[src/rtl/instr_sequencer.sv]
// Program-driven instruction source for simple_cpu: small program RAM loaded while idle,
// then issued word by word with per-class hold times. Optional macro SEQ_LOOP_EN wraps pc at the last address.
module instr_sequencer #(
    parameter int INSTR_WIDTH    = 20,
    parameter int PROG_ADDR_BITS = 4,
    parameter int ALU_HOLD       = 3,
    parameter int LOAD_HOLD      = 4,
    parameter int STORE_HOLD     = 3
) (
    input  logic                      clk,
    input  logic                      rst,
    input  logic                      prog_we,
    input  logic [PROG_ADDR_BITS-1:0] prog_addr,
    input  logic [INSTR_WIDTH-1:0]    prog_data,
    input  logic                      start,
    output logic [INSTR_WIDTH-1:0]    instruction,
    output logic                      instr_valid,
    output logic                      busy,
    output logic                      done,
    output logic [PROG_ADDR_BITS-1:0] pc
);

    localparam int DEPTH    = 1 << PROG_ADDR_BITS;
    localparam int ALU_H    = (ALU_HOLD   < 1) ? 1 : ALU_HOLD;
    localparam int LOAD_H   = (LOAD_HOLD  < 1) ? 1 : LOAD_HOLD;
    localparam int STORE_H  = (STORE_HOLD < 1) ? 1 : STORE_HOLD;
    localparam int HOLD_M1  = (ALU_H > LOAD_H) ? ALU_H : LOAD_H;
    localparam int HOLD_MAX = (HOLD_M1 > STORE_H) ? HOLD_M1 : STORE_H;
    localparam int CNT_W    = (HOLD_MAX > 1) ? $clog2(HOLD_MAX) : 1;

    typedef enum logic [1:0] {
        ST_IDLE,
        ST_RUN,
        ST_DONE
    } state_t;

    logic [INSTR_WIDTH-1:0]    mem_q [DEPTH];
    state_t                    state_q;
    logic [INSTR_WIDTH-1:0]    instr_q;
    logic                      valid_q;
    logic                      busy_q;
    logic                      done_q;
    logic [PROG_ADDR_BITS-1:0] pc_q;
    logic [CNT_W-1:0]          cnt_q;

    logic [PROG_ADDR_BITS-1:0] pc_d;
    logic [INSTR_WIDTH-1:0]    next_word;
    logic [INSTR_WIDTH-1:0]    first_word;
    logic [CNT_W-1:0]          hold_last;
    logic                      hold_end;
    logic                      at_last;
    logic                      end_run;

    function automatic logic is_halt(input logic [INSTR_WIDTH-1:0] w);
        return w[INSTR_WIDTH-1 -: 2] == 2'b00;
    endfunction

    always_comb begin
        pc_d       = pc_q + PROG_ADDR_BITS'(1);
        next_word  = mem_q[pc_d];
        first_word = mem_q[0];
        case (instr_q[INSTR_WIDTH-1 -: 2])
            2'b01:   hold_last = CNT_W'(ALU_H - 1);
            2'b10:   hold_last = CNT_W'(LOAD_H - 1);
            default: hold_last = CNT_W'(STORE_H - 1);
        endcase
        hold_end = (cnt_q == hold_last);
        at_last  = (pc_q == '1);
`ifdef SEQ_LOOP_EN
        // pc_d wraps to 0 at the last address, so only a HALT word ends the run
        end_run  = is_halt(next_word) | (at_last & 1'b0);
`else
        end_run  = at_last | is_halt(next_word);
`endif
    end

    // Program RAM: synchronous write, writable only while idle; contents survive reset
    always_ff @(posedge clk) begin
        if (state_q == ST_IDLE && prog_we) begin
            mem_q[prog_addr] <= prog_data;
        end
    end

    always_ff @(posedge clk or negedge rst) begin
        if (!rst) begin
            state_q <= ST_IDLE;
            instr_q <= '0;
            valid_q <= 1'b0;
            busy_q  <= 1'b0;
            done_q  <= 1'b0;
            pc_q    <= '0;
            cnt_q   <= '0;
        end else begin
            case (state_q)
                ST_IDLE: begin
                    done_q <= 1'b0;
                    if (start) begin
                        pc_q  <= '0;
                        cnt_q <= '0;
                        if (is_halt(first_word)) begin
                            state_q <= ST_DONE;
                            done_q  <= 1'b1;
                        end else begin
                            state_q <= ST_RUN;
                            instr_q <= first_word;
                            valid_q <= 1'b1;
                            busy_q  <= 1'b1;
                        end
                    end
                end
                ST_RUN: begin
                    if (hold_end) begin
                        cnt_q <= '0;
                        if (end_run) begin
                            state_q <= ST_DONE;
                            done_q  <= 1'b1;
                            busy_q  <= 1'b0;
                            valid_q <= 1'b0;
                            instr_q <= '0;
                        end else begin
                            pc_q    <= pc_d;
                            instr_q <= next_word;
                        end
                    end else begin
                        cnt_q <= cnt_q + CNT_W'(1);
                    end
                end
                ST_DONE: begin
                    state_q <= ST_IDLE;
                    done_q  <= 1'b0;
                end
                default: begin
                    state_q <= ST_IDLE;
                end
            endcase
        end
    end

    assign instruction = instr_q;
    assign instr_valid = valid_q;
    assign busy        = busy_q;
    assign done        = done_q;
    assign pc          = pc_q;

endmodule

[config.mk]
export PLATFORM = asap7
export DESIGN_NAME = instr_sequencer
export DESIGN_NICKNAME = d
export VERILOG_FILES = /design/src/rtl/instr_sequencer.sv
export SDC_FILE = /design/constraint.sdc
export NUM_CORES = 1
export LEC_CHECK = 0
export BUFFER_PORTS_ARGS = -buffer_cell BUFx2_ASAP7_75t_R
export CAP_MARGIN = 25
export CORE_MARGIN = 1.2
export CORE_UTILIZATION = 30
export CORNER = TC
export DETAILED_ROUTE_END_ITERATION = 10
export GPL_ROUTABILITY_DRIVEN = 0
export HOLD_SLACK_MARGIN = 10.0
export PLACE_DENSITY_LB_ADDON = 0.12
export SYNTH_ARGS = -nofsm -noshare
export SYNTH_HDL_FRONTEND = slang
export SYNTH_SLANG_ARGS = --single-unit
[constraint.sdc]
# times in ps, capacitances in fF
create_clock -name clk -period 900 [get_ports clk]
set_clock_uncertainty 15 [all_clocks]
set_input_delay 180 -clock clk [delete_from_list [all_inputs] [get_ports clk]]
set_output_delay 180 -clock clk [all_outputs]
set_load 0.5 [all_outputs]
==> results by stage, run 1 <==
Finish:
- The area of combinational cells with multiple inputs is 110 µm².
- The layout filler cell count is 3,455.
- The flip-flop and latch area is between 100 and 150 µm².
- The number of antenna repair diodes is 0.
- The finished layout holds between 1,500 and 2,000 standard cells, fillers aside.
- Relative to the synthesized area, the layout overhead comes to 5.60%.
- At the end of the flow, the number of nets in the layout was approximately 1,700.
- Of the cells placed in the final design, the portion with a size suffix greater than 1 is 0.181.

Floorplan:
- In this run the count of I/O pins placed on the die edge is 55.
- The die extent in x is approximately 30 µm.
- In this run the vertical extent of the chip is between 30 and 40 µm.
- The floorplan step defined a die boundary enclosing ~900 µm².
- The row count is just over 100.
- The starting utilization of the core area is 0.305.
- After floorplanning, the core was sized to cover 752 µm².

Power and ir drop:
- Of the total power, combinational logic draws 0.410.
- Summed over all cells, the static leakage comes to ~190 nW.
- The fraction of power consumed by sequential logic is 0.420.
- The design internal power is 1.54 mW.
- The share of total power dissipated in the clock network is 0.170.
- Of the total power, the share spent switching nets is 0.336.
- The switching power is ~780 µW.
- The power density over the cells is around 9600 nW/µm².
- The largest voltage drop on the vdd net is 2230 µV.

Critical path:
- The startpoint identified for the worst register-to-register timing path is pc[1]$_DFFE_PN0P_.
- The worst-case register-to-register setup slack is 265 ps.
- Data arrives at the worst endpoint at between 600 and 700 ps.
- The end point of the critical path is pc[2]$_DFFE_PN0P_.
- The gate family responsible for the most delay along the worst path is simple AND/OR/NAND/NOR gates.
- The worst path buffer plus inverter count is 1.
- The largest fanout on the critical path is 96.
- In this run the critical register-to-register path is captured at pc[2]$_DFFE_PN0P_.
- By instance count, the cell type seen most on the critical path is OR3x1_ASAP7_75t_R.
- The critical path crosses 8 cells after its start point.
- The cell with the largest stage delay on the worst path is AO221x1_ASAP7_75t_R.
- The type of the setup path with the least slack is register to register.
- The worst setup path is captured at a register.
- The number of cells on the worst reg-to-reg path is 8.
- For the worst setup path, the data required time is around 960 ps.
- On the worst path, the slowest cell contributes a delay of approximately 140 ps.
- The critical path starts at pc[1]$_DFFE_PN0P_.
- The critical path goes through BUFx6f > OR3x2 > NAND2x2 > OR3x1 > AO33x2 > AO221x1 > AND5x1 > OR3x1.
- The launching element type of the critical path is a register.

Yosys:
- Summed over all instances, the cell type with the most area after synthesis is DFFHQNx1_ASAP7_75t_R.
- Synthesis handed over a netlist of 1,683 instances.
- The synthesized area is 229 µm².
- For this run, the number of Yosys warnings is 1.
- The synthesized netlist contains 39 unique library cells.
- Counting flops and latches in the post-synthesis netlist gives 350.
- The synthesized area per cell is 0.136 µm².
- The most frequently used flop master after synthesis is DFFHQNx1_ASAP7_75t_R.
- After synthesis, the cell types taking the most area are DFFHQNx1_ASAP7_75t_R 41%, AO21x1_ASAP7_75t_R 13%, NOR2x1_ASAP7_75t_R 12%, DFFASRHQNx1_ASAP7_75t_R 5.0%, BUFx2_ASAP7_75t_R 4.5%.
- After synthesis, the share of flip-flops with an asynchronous set or reset is 0.0857.
- Among all cell types in the netlist, the one instantiated most often is AO21x1_ASAP7_75t_R.
- The share of synthesized area in the top cell type comes to 0.407.
- The register area share after synthesis is 0.457.
- Ranked by instance count, the synthesized netlist is headed by 349 x AO21x1_ASAP7_75t_R, 321 x NOR2x1_ASAP7_75t_R, 320 x DFFHQNx1_ASAP7_75t_R, 140 x BUFx2_ASAP7_75t_R, 57 x INVx1_ASAP7_75t_R.

Routing:
- For this block, the initial DRC count from the detailed router was approximately 410.
- The routed via count is about 15,000.
- The first detailed-routing pass took 4 iterations.
- The final layout contains routed wiring with a total length of 6160 µm.
- The per-cell via count in the routed design is roughly 8.
- The count of nets left with antenna violations once routing finished came out at 0.
- The post-detailed-route wirelength per cell is between 3 and 4 µm.
- For this run, design rule violations remaining after detail routing come to 0.

Worst hold path:
- The tightest min-delay check is of the register to register type.
- The source of the worst hold timing path is cnt_q[1]$_DFFE_PN0P_.

Place:
- The count of port buffers added during placement is between 50 and 60.
- In this run, placement finished with an instance count of ~1,900.
- Summed over all nets, the half-perimeter wirelength after detailed placement is ~3800 µm.

Clock tree:
- The hold-fix buffer count after cts is 0.
- The TritonCTS clock tree is built.
- Clock latency on the worst-skew pair, taken at its later pin, is around 96 ps.
- The clock input transition at the sequential cells of the worst setup and hold paths is ~19 ps.
- The number of buffers between clock root and the deepest sink is 3.
- The level count of the clock H-tree is 1.
- Once the clock tree was built, the setup fixing pass inserted 0 buffers.
- The number of buffers inserted during clock tree synthesis is 22.
- The count of clock tree sinks is 350.
- In this run the clock root is driven by a BUFx8_ASAP7_75t_R.
- The post-cts repair resize count is 0.

Timing:
- The worst pin sits at a relative slew slack of 0.170.
- Setup repair after global routing left no endpoint under its margin.
- The count of final max-slew check failures was 0.
- Setup violations remaining at the end of the flow were counted as 0.
- The time the final worst path needs with I/O delays and setup is about 630 ps.
- The ratio of final minimum period to clock period is 0.705.
- Adding up every negative setup slack in the final design gives 0 ps.
- For this run, the top clock speed supported by timing is 1.58 GHz.
- The number of hold violations in the final report was 0.
- The transition time at the pin with the least slew margin is about 270 ps.

Global route:
- The total global routing overflow is 0.
- The first-pass GRT wire length is 8710 µm.
- Entering global routing, the biggest net connects 97 pins.
- For this run, the total global-route usage over all layers was measured as 0.0797.
- The via count of the first global-routing pass is approximately 13,000.

Run:
- The tool flagged a number of max-cap violations equal to 0.

Status:
- The run finished with clean final reports.
[power by group through the flow]
stage	clock, mW	combinational (mW)	sequential [mW]
finish	0.396	0.953	0.977
floorplan	0	0.836	0.971
detailed placement	0	0.951	0.993
global route	0.414	1.00	0.989
CTS	0.401	0.956	0.978
global placement	0	0.947	0.994
[area by class of cell]
type | instances | share of cell area
multi-input cells | 1121 | 0.455
flip-flops and latches | 350 | 0.433
clock buffers | 37 | 0.0394
well taps | 253 | 0.0305
repair buffers | 78 | 0.0252
inverters | 58 | 0.0107
tie cells | 30 | 0.00542
clock inverters | 3 | 0.00114
[how the worst min path moves through the flow]
stage,slack [ps],cells past startpoint,to
2_1_floorplan,52,2,cnt_q[1]$_DFFE_PN0P_
4_1_cts,56,2,mem_q[4][6]$_DFFE_PP_
5_1_grt,57,2,mem_q[2][17]$_DFFE_PP_
3_5_place_dp,55,2,mem_q[4][7]$_DFFE_PP_
3_3_place_gp,55,2,cnt_q[1]$_DFFE_PN0P_
6_report,55,2,cnt_q[1]$_DFFE_PN0P_
[state kept, by name, indices dropped and copies added (netlist names)]
register / cells
cnt_q: 2
instruction: 20
state_q: 2
mem_q: 320
pc: 4
busy: 1
done: 1
[cell families (layout without fill, tap and decap cells)]
family / after synthesis / in the layout / share of synthesized area
AOI/OAI and AO/OA: 625 / 625 / 0.288
xor gates and xnor gates: 2 / 2 / 0.00140
buffers and inverters: 211 / 176 / 0.0624
DFF: 350 / 350 / 0.457
other: 1 / 30 / 0.000191
and+or+nand+nor: 494 / 494 / 0.191
[placed cells by master (no fill, tap or decap), types with 33 or more instances in the layout]
| cell type | instances |
|---|---|
| OAI22x1_ASAP7_75t_R | 38 |
| AO21x1_ASAP7_75t_R | 349 |
| NOR2x1_ASAP7_75t_R | 321 |
| OA22x2_ASAP7_75t_R | 44 |
| OR3x1_ASAP7_75t_R | 33 |
| BUFx2_ASAP7_75t_R | 60 |
| OA21x2_ASAP7_75t_R | 43 |
| DFFHQNx1_ASAP7_75t_R | 320 |
| INVx1_ASAP7_75t_R | 55 |
| NAND2x1_ASAP7_75t_R | 45 |
| OA211x2_ASAP7_75t_R | 40 |
| AND3x1_ASAP7_75t_R | 44 |
[metrics by stage]
stage / utilization / hold WS (ps) / total power [mW] / instance area (µm²) / setup WS, ps
finish: 0.322 / 55.2 / 2.33 / 242 / 265
global route: 0.322 / 57.5 / 2.41 / 242 / 256
CTS: 0.322 / 56.1 / 2.33 / 242 / 279
detailed placement: 0.309 / 55.4 / 1.94 / 232 / 287
global placement: 0.309 / 55.3 / 1.94 / 232 / 288
floorplan: - / 52.4 / 1.81 / 230 / 488
[tightest hold or removal path, delay by kind of cell, from the launching register on]
kind | cells | cell delay (ps)
flops | 1 | 58
compound gates | 1 | 19
simple gates | 1 | 8
[routing by layer]
layer	wire, µm	global-route usage	up-vias
M1	-	-	5742
M2	2950	0.217	8939
M3	2740	0.149	680
M4	385	0.0133	69
M5	82	0.0102	0
M6	0	0	0
M7	0	0	-
No activity file was read; power rests on OpenSTA's default activity.
==> inputs of run 2 (changes only) <==
Clock period 900 ps to 540 ps, I/O delays scaled along.
==> run 2 against run 1 <==
Net effect: setup slack got worse by 220 ps; sequential share of layout area fell by 0.35 points; cell area rose by 0.82%; cell count rose by 0.93%; worst hold slack got worse by 30 ps; routed wire length fell by 1.9%; critical endpoint is now pc[0].
==> results by stage, run 2 (same netlist as run 1, synthesis figures left out) <==
Status:
- Status: finished, final reports clean (unchanged).

Global route:
- The first-pass GRT wire length is 8670 µm (was 8710 µm).
- The global-route usage over all layers is 0.0789 (was 0.0797).
- The via count of the first global-routing pass is 13,400 (was 13,100).
- The largest net degree at the start of global routing is 75 (was 97).
- The total global routing overflow came to 0 (unchanged).

Critical path:
- The kind of end point of the critical path is an output pin (was register).
- The worst-case register-to-register setup slack was 87 ps (was 265 ps).
- The data arrival time of the critical path is 370 ps (was 692 ps).
- The origin of the critical flop-to-flop path is pc[0]$_DFFE_PN0P_ (was pc[1]$_DFFE_PN0P_).
- The worst reg2reg path depth is 8 (unchanged).
- The type of the setup path with the least slack is register to output pin (was register to register).
- The largest fanout on the critical path is 28 (was 96).
- The required time at the worst-slack endpoint was 417 ps (was 957 ps).
- The endpoint of the lowest-slack register-to-register path is pc[3]$_DFFE_PN0P_ (was pc[2]$_DFFE_PN0P_).
- The launching element type of the critical path is a register (unchanged).

Clock tree:
- The count of clock tree sinks was 350 (unchanged).
- The number of buffers inserted during clock tree synthesis was 22 (unchanged).
- The clock input transition at the sequential cells of the worst setup and hold paths is 17 ps (was 19 ps).
- The post-cts repair resize count is 0 (unchanged).
- The clock latency at the later pin of the worst-skew pair is 95 ps (was 96 ps).
- The root cell of the clock tree was BUFx8_ASAP7_75t_R (unchanged).
- The number of buffers between clock root and the deepest sink came to 3 (unchanged).
- The level count of the clock H-tree is 1 (unchanged).
- The total setup buffers inserted after CTS is 0 (unchanged).
- The TritonCTS clock tree is built (unchanged).
- The hold-fix buffer count after cts was 0 (unchanged).

Timing:
- The number of hold violations in the final report is 0 (unchanged).
- The final count of negative-setup-slack endpoints is 0 (unchanged).
- For this run, the top clock speed supported by timing is about 2.0 GHz.
- Counting I/O delays and the setup requirement, the final critical path takes around 500 ps.
- The transition time at the pin with the least slew margin came to 172 ps (was 266 ps).
- Dividing the final minimum period by the clock period gives 0.913.
- The max-slew headroom at the worst pin is 0.464 (was 0.170).
- Setup repair after global routing missed its margin: false (unchanged).
- The count of final max-slew check failures came to 0 (unchanged).
- The final-layout setup total negative slack was 0 ps (unchanged).

Place:
- The count of port buffers added during placement came to 54 (unchanged).
- The placed cell area is 235 µm² (was 232 µm²).
- The half-perimeter wire length after detailed placement is 3770 µm (was 3790 µm).

Finish:
- The net count of the finished layout came to 1,707 (was 1,689).
- The fraction of layout cells with a size suffix above 1 came to 0.190 (was 0.181).
- The number of flip-flops under the largest register name was 320 (unchanged).
- The number of antenna repair diodes came to 0 (unchanged).
- The area overhead of the layout relative to synthesis was 6.46% (was 5.60%).
- Most used cells in the layout excluding fill and tap cells: 349 x AO21x1_ASAP7_75t_R, 321 x NOR2x1_ASAP7_75t_R, 320 x DFFHQNx1_ASAP7_75t_R (unchanged).
- The most common cell after layout, fill and taps aside is AO21x1_ASAP7_75t_R (unchanged).
- The total non-filler cell area in the finished layout came to 244 µm² (was 242 µm²).
- The most flop-heavy register is mem_q (unchanged).
- The layout filler cell count was 3,473 (was 3,455).

Routing:
- The routed via count is 15,300 (was 15,400).
- The iteration count of the initial detailed-routing pass was 3 (was 4).
- The number of routed nets with antenna violations came to 0 (unchanged).
- The number of remaining DRC errors is 0 (unchanged).
- The post-detailed-route wirelength per cell came to 3.10 µm (was 3.19 µm).
- The count of routing violations after the opening detailed-route iteration was 394 (was 411).
- The post-detailed-routing wire length is 6040 µm (was 6160 µm).
- The per-cell via count in the routed design is 7.85 (was 7.99).

Power and ir drop:
- The leakage power is 197 nW (was 193 nW).
- The power density over the cells is 15,800 nW/µm² (was 9610 nW/µm²).
- The largest voltage drop on the vdd net is 4410 µV (was 2230 µV).

Floorplan:
- The height of the die is 30.0 µm (unchanged).
- The die extent in x is 30.0 µm (unchanged).
- The area inside the core boundary was 752 µm² (unchanged).
- The count of pins on the block boundary was 55 (unchanged).
- The overall die area came to 902 µm² (unchanged).
- The row count is 101 (unchanged).
- The starting utilization of the core area was 0.305 (unchanged).

Run:
- The number of violations of the max-capacitance limit came to 0 (unchanged).

Worst hold path:
- The class of the worst hold path is primary input to async pin (was register to register).
-- run 2: cell types whose count changed in the layout (fill, tap and decap cells not counted), moves of 2 or more --
cell                previous run  this run
INVx5_ASAP7_75t_R              2         0
BUFx3_ASAP7_75t_R             23        27
BUFx24_ASAP7_75t_R             3         1
BUFx8_ASAP7_75t_R              3         5
BUFx6f_ASAP7_75t_R             1        15
-- run 2: per-layer routing --
| layer | wire length (µm) | track usage | part of all wire |
|---|---|---|---|
| M5 | 89 | 0.0106 | 0.015 |
| M4 | 328 | 0.0122 | 0.054 |
| M3 | 2720 | 0.151 | 0.45 |
| M6 | 0 | 0 | 0 |
| M7 | 0 | 0 | 0 |
| M2 | 2900 | 0.211 | 0.48 |
-- run 2: report_power, final --
part | internal, mW | total (mW) | leakage [nW] | switching, mW
Sequential | 1.38 | 1.62 | 76.7 | 0.244
Combinational | 0.835 | 1.60 | 106 | 0.762
Clock | 0.342 | 0.627 | 14.0 | 0.286
-- run 2: worst max-delay path, stage by stage, from the launching register on --
cell and delay (ps):
DFFASRHQNx1_ASAP7_75t_R 106, INVx2_ASAP7_75t_R 84, BUFx3_ASAP7_75t_R 51, BUFx2_ASAP7_75t_R 26
-- run 2: layout make-up --
cell class,instances,area (µm²),share of cell area
multi-input cells,1121,110,0.452
flip-flops and latches,350,105,0.429
clock buffers,37,8.88,0.0364
repair buffers,96,8.49,0.0348
well taps,253,7.38,0.0302
inverters,58,2.58,0.0106
tie cells,30,1.31,0.00538
clock inverters,3,0.525,0.00215
-- run 2: stage by stage --
step	utilization	worst slack, ps	hold WS, ps	cells	total power [mW]
5_1_grt	0.324	31.3	21.9	1948	3.98
3_5_place_dp	0.312	92.0	55.4	1908	3.25
6_report	0.324	46.7	25.5	1948	3.85
3_3_place_gp	0.312	95.4	55.1	1908	3.24
4_1_cts	0.324	40.8	22.8	1948	3.87
2_1_floorplan	-	180	52.4	1712	3.01
-- run 2: how the worst max path moves through the flow --
stage                      startpoint                end  cells after the start
finish              pc[0]$_DFFE_PN0P_              pc[0]                      3
global route        pc[0]$_DFFE_PN0P_              pc[0]                      3
CTS                 pc[0]$_DFFE_PN0P_              pc[0]                      3
detailed placement  pc[0]$_DFFE_PN0P_  pc[0]$_DFFE_PN0P_                      8
global placement    pc[0]$_DFFE_PN0P_  pc[0]$_DFFE_PN0P_                      8
floorplan           pc[1]$_DFFE_PN0P_   done$_DFFE_PN0P_                     11
==> inputs of run 3 (changes only) <==
Settings changed: CTS_BUF_LIST from default to BUFx8_ASAP7_75t_R, SLEW_MARGIN from default to 20.
Clock period 540 ps to 398 ps, I/O delays scaled along.
==> run 3 against run 2 <==
Net effect: cell area is 2.8% higher; non-clock buffer count is 43 higher; power up 39%; global-route usage is 0.18 points higher; sequential cell count is the same; largest power group is now combinational logic.
==> results by stage, run 3 (same netlist as run 1, synthesis figures left out) <==
Routing:
- The iteration count of the initial detailed-routing pass was 3 (unchanged).
- The post-detailed-route wirelength per cell came to 3.05 µm (was 3.10 µm).
- The routed via count is 15,900 (was 15,300).
- The routed length on M2 came to 2930 µm (was 2900 µm).
- The detailed-routed wire length on M3 is 2720 µm (about the same).
- The post-detailed-routing wire length is 6200 µm (was 6040 µm).
- The count of routing violations after the opening detailed-route iteration is 430 (was 394).
- The amount of wire on M4 after detailed routing is 451 µm (was 328 µm).
- The number of remaining DRC errors is 0 (unchanged).
- The per-cell via count in the routed design was 7.82 (was 7.85).
- The number of routed nets with antenna violations is 0 (unchanged).

Power and ir drop:
- The largest voltage drop on the vdd net came to 5370 µV (was 4410 µV).
- The power density over the cells came to 21,400 nW/µm² (was 15,800 nW/µm²).
- The proportion of power drawn by the clock network is 0.163 (about the same).
- The design internal power is 3.57 mW (was 2.55 mW).
- The switching power is 1.79 mW (was 1.29 mW).
- The fraction of power consumed by sequential logic was 0.410 (was 0.421).
- The leakage power was 206 nW (was 197 nW).
- The combinational share of power is 0.427 (was 0.415).
- The switching part of the total is 0.334 (was 0.336).

Finish:
- The most flop-heavy register is mem_q (unchanged).
- The fraction of layout cells with a size suffix above 1 is 0.217 (was 0.190).
- The net count of the finished layout is 1,774 (was 1,707).
- The area overhead of the layout relative to synthesis was 9.45% (was 6.46%).
- The most common cell after layout, fill and taps aside is AO21x1_ASAP7_75t_R (unchanged).
- The number of flip-flops under the largest register name is 320 (unchanged).
- The number of antenna repair diodes is 0 (unchanged).
- Most used cells in the layout excluding fill and tap cells: 349 x AO21x1_ASAP7_75t_R, 321 x NOR2x1_ASAP7_75t_R, 320 x DFFHQNx1_ASAP7_75t_R (unchanged).

Place:
- The pre-CTS setup slack is -0.644 ps (was 92.0 ps).
- The half-perimeter wire length after detailed placement is 3920 µm (was 3770 µm).
- The count of port buffers added during placement came to 54 (unchanged).

Timing:
- Setup repair after global routing missed its margin: true (was false).
- The final count of negative-setup-slack endpoints is 0 (unchanged).
- The number of hold violations in the final report was 0 (unchanged).
- The least setup slack across all paths after layout is 3.18 ps (was 46.7 ps).
- The worst hold slack after final layout is 22.5 ps (was 25.5 ps).
- The final-layout setup total negative slack came to 0 ps (unchanged).
- The max-slew headroom at the worst pin was 0.439 (was 0.464).
- The transition time at the pin with the least slew margin came to 180 ps (was 172 ps).
- Subtracting the final worst setup slack from the clock period gives slightly below 400 ps.
- In the finished design, the share of the clock period the worst path needs comes to 0.992.
- The count of final max-slew check failures came to 0 (unchanged).
- The maximum achievable frequency is about 2.5 GHz.

Global route:
- The via count of the first global-routing pass is 13,700 (was 13,400).
- The global-route usage over all layers is 0.0807 (was 0.0789).
- The first-pass GRT wire length is 8840 µm (was 8670 µm).
- The total global routing overflow came to 0 (unchanged).
- The largest net degree at the start of global routing is 65 (was 75).

Critical path:
- The launching element type of the critical path is a register (unchanged).
- The required time at the worst-slack endpoint came to 461 ps (was 417 ps).
- The kind of end point of the critical path is a register (was output pin).
- The cell that appears most often on the critical path is AO32x1_ASAP7_75t_R.
- Chain of cells forming the critical path: BUFx6f > INVx2 > AO32x1 > OR3x1 > AO33x2 > AO221x2 > BUFx3 > AO21x1 > AO32x1 (was INVx2 > BUFx3 > BUFx2).
- The maximum single-stage delay on the critical path came to 67 ps (was 106 ps).
- The worst reg2reg path depth is 9 (was 8).
- The origin of the critical flop-to-flop path is pc[1]$_DFFE_PN0P_ (was pc[0]$_DFFE_PN0P_).
- The data arrival time of the critical path is 458 ps (was 370 ps).
- The endpoint of the lowest-slack register-to-register path is busy$_DFFE_PN0P_ (was pc[3]$_DFFE_PN0P_).
- The type of the setup path with the least slack is register to register (was register to output pin).
- The largest fanout on the critical path is 13 (was 28).
- The worst-case register-to-register setup slack was 3 ps (was 87 ps).
- The cell with the largest stage delay on the worst path is DFFASRHQNx1_ASAP7_75t_R (unchanged).

Clock tree:
- The TritonCTS clock tree is built (unchanged).
- The clock latency at the later pin of the worst-skew pair is 87 ps (was 95 ps).
- The clock input transition at the sequential cells of the worst setup and hold paths came to 15 ps (was 17 ps).
- The root cell of the clock tree is BUFx8_ASAP7_75t_R (unchanged).
- The number of buffers between clock root and the deepest sink was 3 (unchanged).
- The number of buffers inserted during clock tree synthesis is 46 (was 22).
- The count of clock tree sinks is 350 (unchanged).
- The level count of the clock H-tree was 2 (was 1).

Floorplan:
- The starting utilization of the core area is 0.305 (unchanged).
- The die extent in x is 30.0 µm (unchanged).
- The count of pins on the block boundary is 55 (unchanged).
- The overall die area was 902 µm² (unchanged).
- The height of the die is 30.0 µm (unchanged).
- The row count is 101 (unchanged).
- The area inside the core boundary came to 752 µm² (unchanged).

Run:
- The number of violations of the max-capacitance limit is 0 (unchanged).

Worst hold path:
- The class of the worst hold path is primary input to async pin (unchanged).

Status:
- Status: finished, final reports clean (unchanged).
[run 3: cell count changes in the layout (fill, tap and decap cells not counted), sizes merged]
cell,before,now
CKINVDC,1,0
BUF,133,195
INV,60,85
[run 3: worst max path at each step]
stage | to | from | slack [ps]
6_report | busy$_DFFE_PN0P_ | pc[1]$_DFFE_PN0P_ | 3
5_1_grt | busy$_DFFE_PN0P_ | pc[1]$_DFFE_PN0P_ | -5
4_1_cts | pc[1] | pc[1]$_DFFE_PN0P_ | 2
3_5_place_dp | busy$_DFFE_PN0P_ | pc[1]$_DFFE_PN0P_ | -0.6
3_3_place_gp | busy$_DFFE_PN0P_ | pc[1]$_DFFE_PN0P_ | 2
2_1_floorplan | done$_DFFE_PN0P_ | pc[1]$_DFFE_PN0P_ | 38
[run 3: metal layers]
metal  share of wire  global-route usage  up-vias
M1                 -                   -     5931
M2              0.47               0.216     9105
M3              0.44               0.149      774
M4             0.073              0.0185       95
M5             0.017              0.0122        0
M6                 0                   0        0
M7                 0                   0        -
[run 3: timing repair]
action / CTS / global route
setup endpoints to repair: 21 / 24
resized for setup: 5 / 4
endpoints found under the hold margin: 16 / 0
setup buffers: 1 / 11
hold buffers: 2 / 0
cloned: 0 / 0
pin swaps: 0 / 1
[run 3: cell type report]
class                      instances  area (µm²)
inverter                          58        2.60
clock buffer                      56        9.80
timing repair buffer             139        13.6
multi-input combinational       1121         110
tap                              253        7.38
tie                               30        1.31
clock inverter                    27        1.27
sequential                       350         105
fill                            3406         502
[run 3: worst max-delay path: cells and delay by family, from the launching register on]
family / cells / cell delay, ps
compound gates: 5 / 183
flops: 1 / 67
simple gates: 1 / 29
buf+inv: 3 / 86
[run 3: per-stage QoR]
step	std cells	power (mW)	utilization	cell area, µm²
floorplan	1712	4.09	-	230
global placement	1939	4.49	0.317	239
detailed placement	1939	4.49	0.317	239
CTS	2023	5.36	0.332	250
global route	2034	5.56	0.333	251
finish	2034	5.36	0.333	251
[run 3: power groups by stage]
stage / registers [mW] / logic (mW) / clock network, mW
global route: 2.22 / 2.40 / 0.930
floorplan: 2.20 / 1.89 / 0
CTS: 2.20 / 2.27 / 0.889
global placement: 2.23 / 2.26 / 0
detailed placement: 2.23 / 2.26 / 0
finish: 2.20 / 2.29 / 0.875
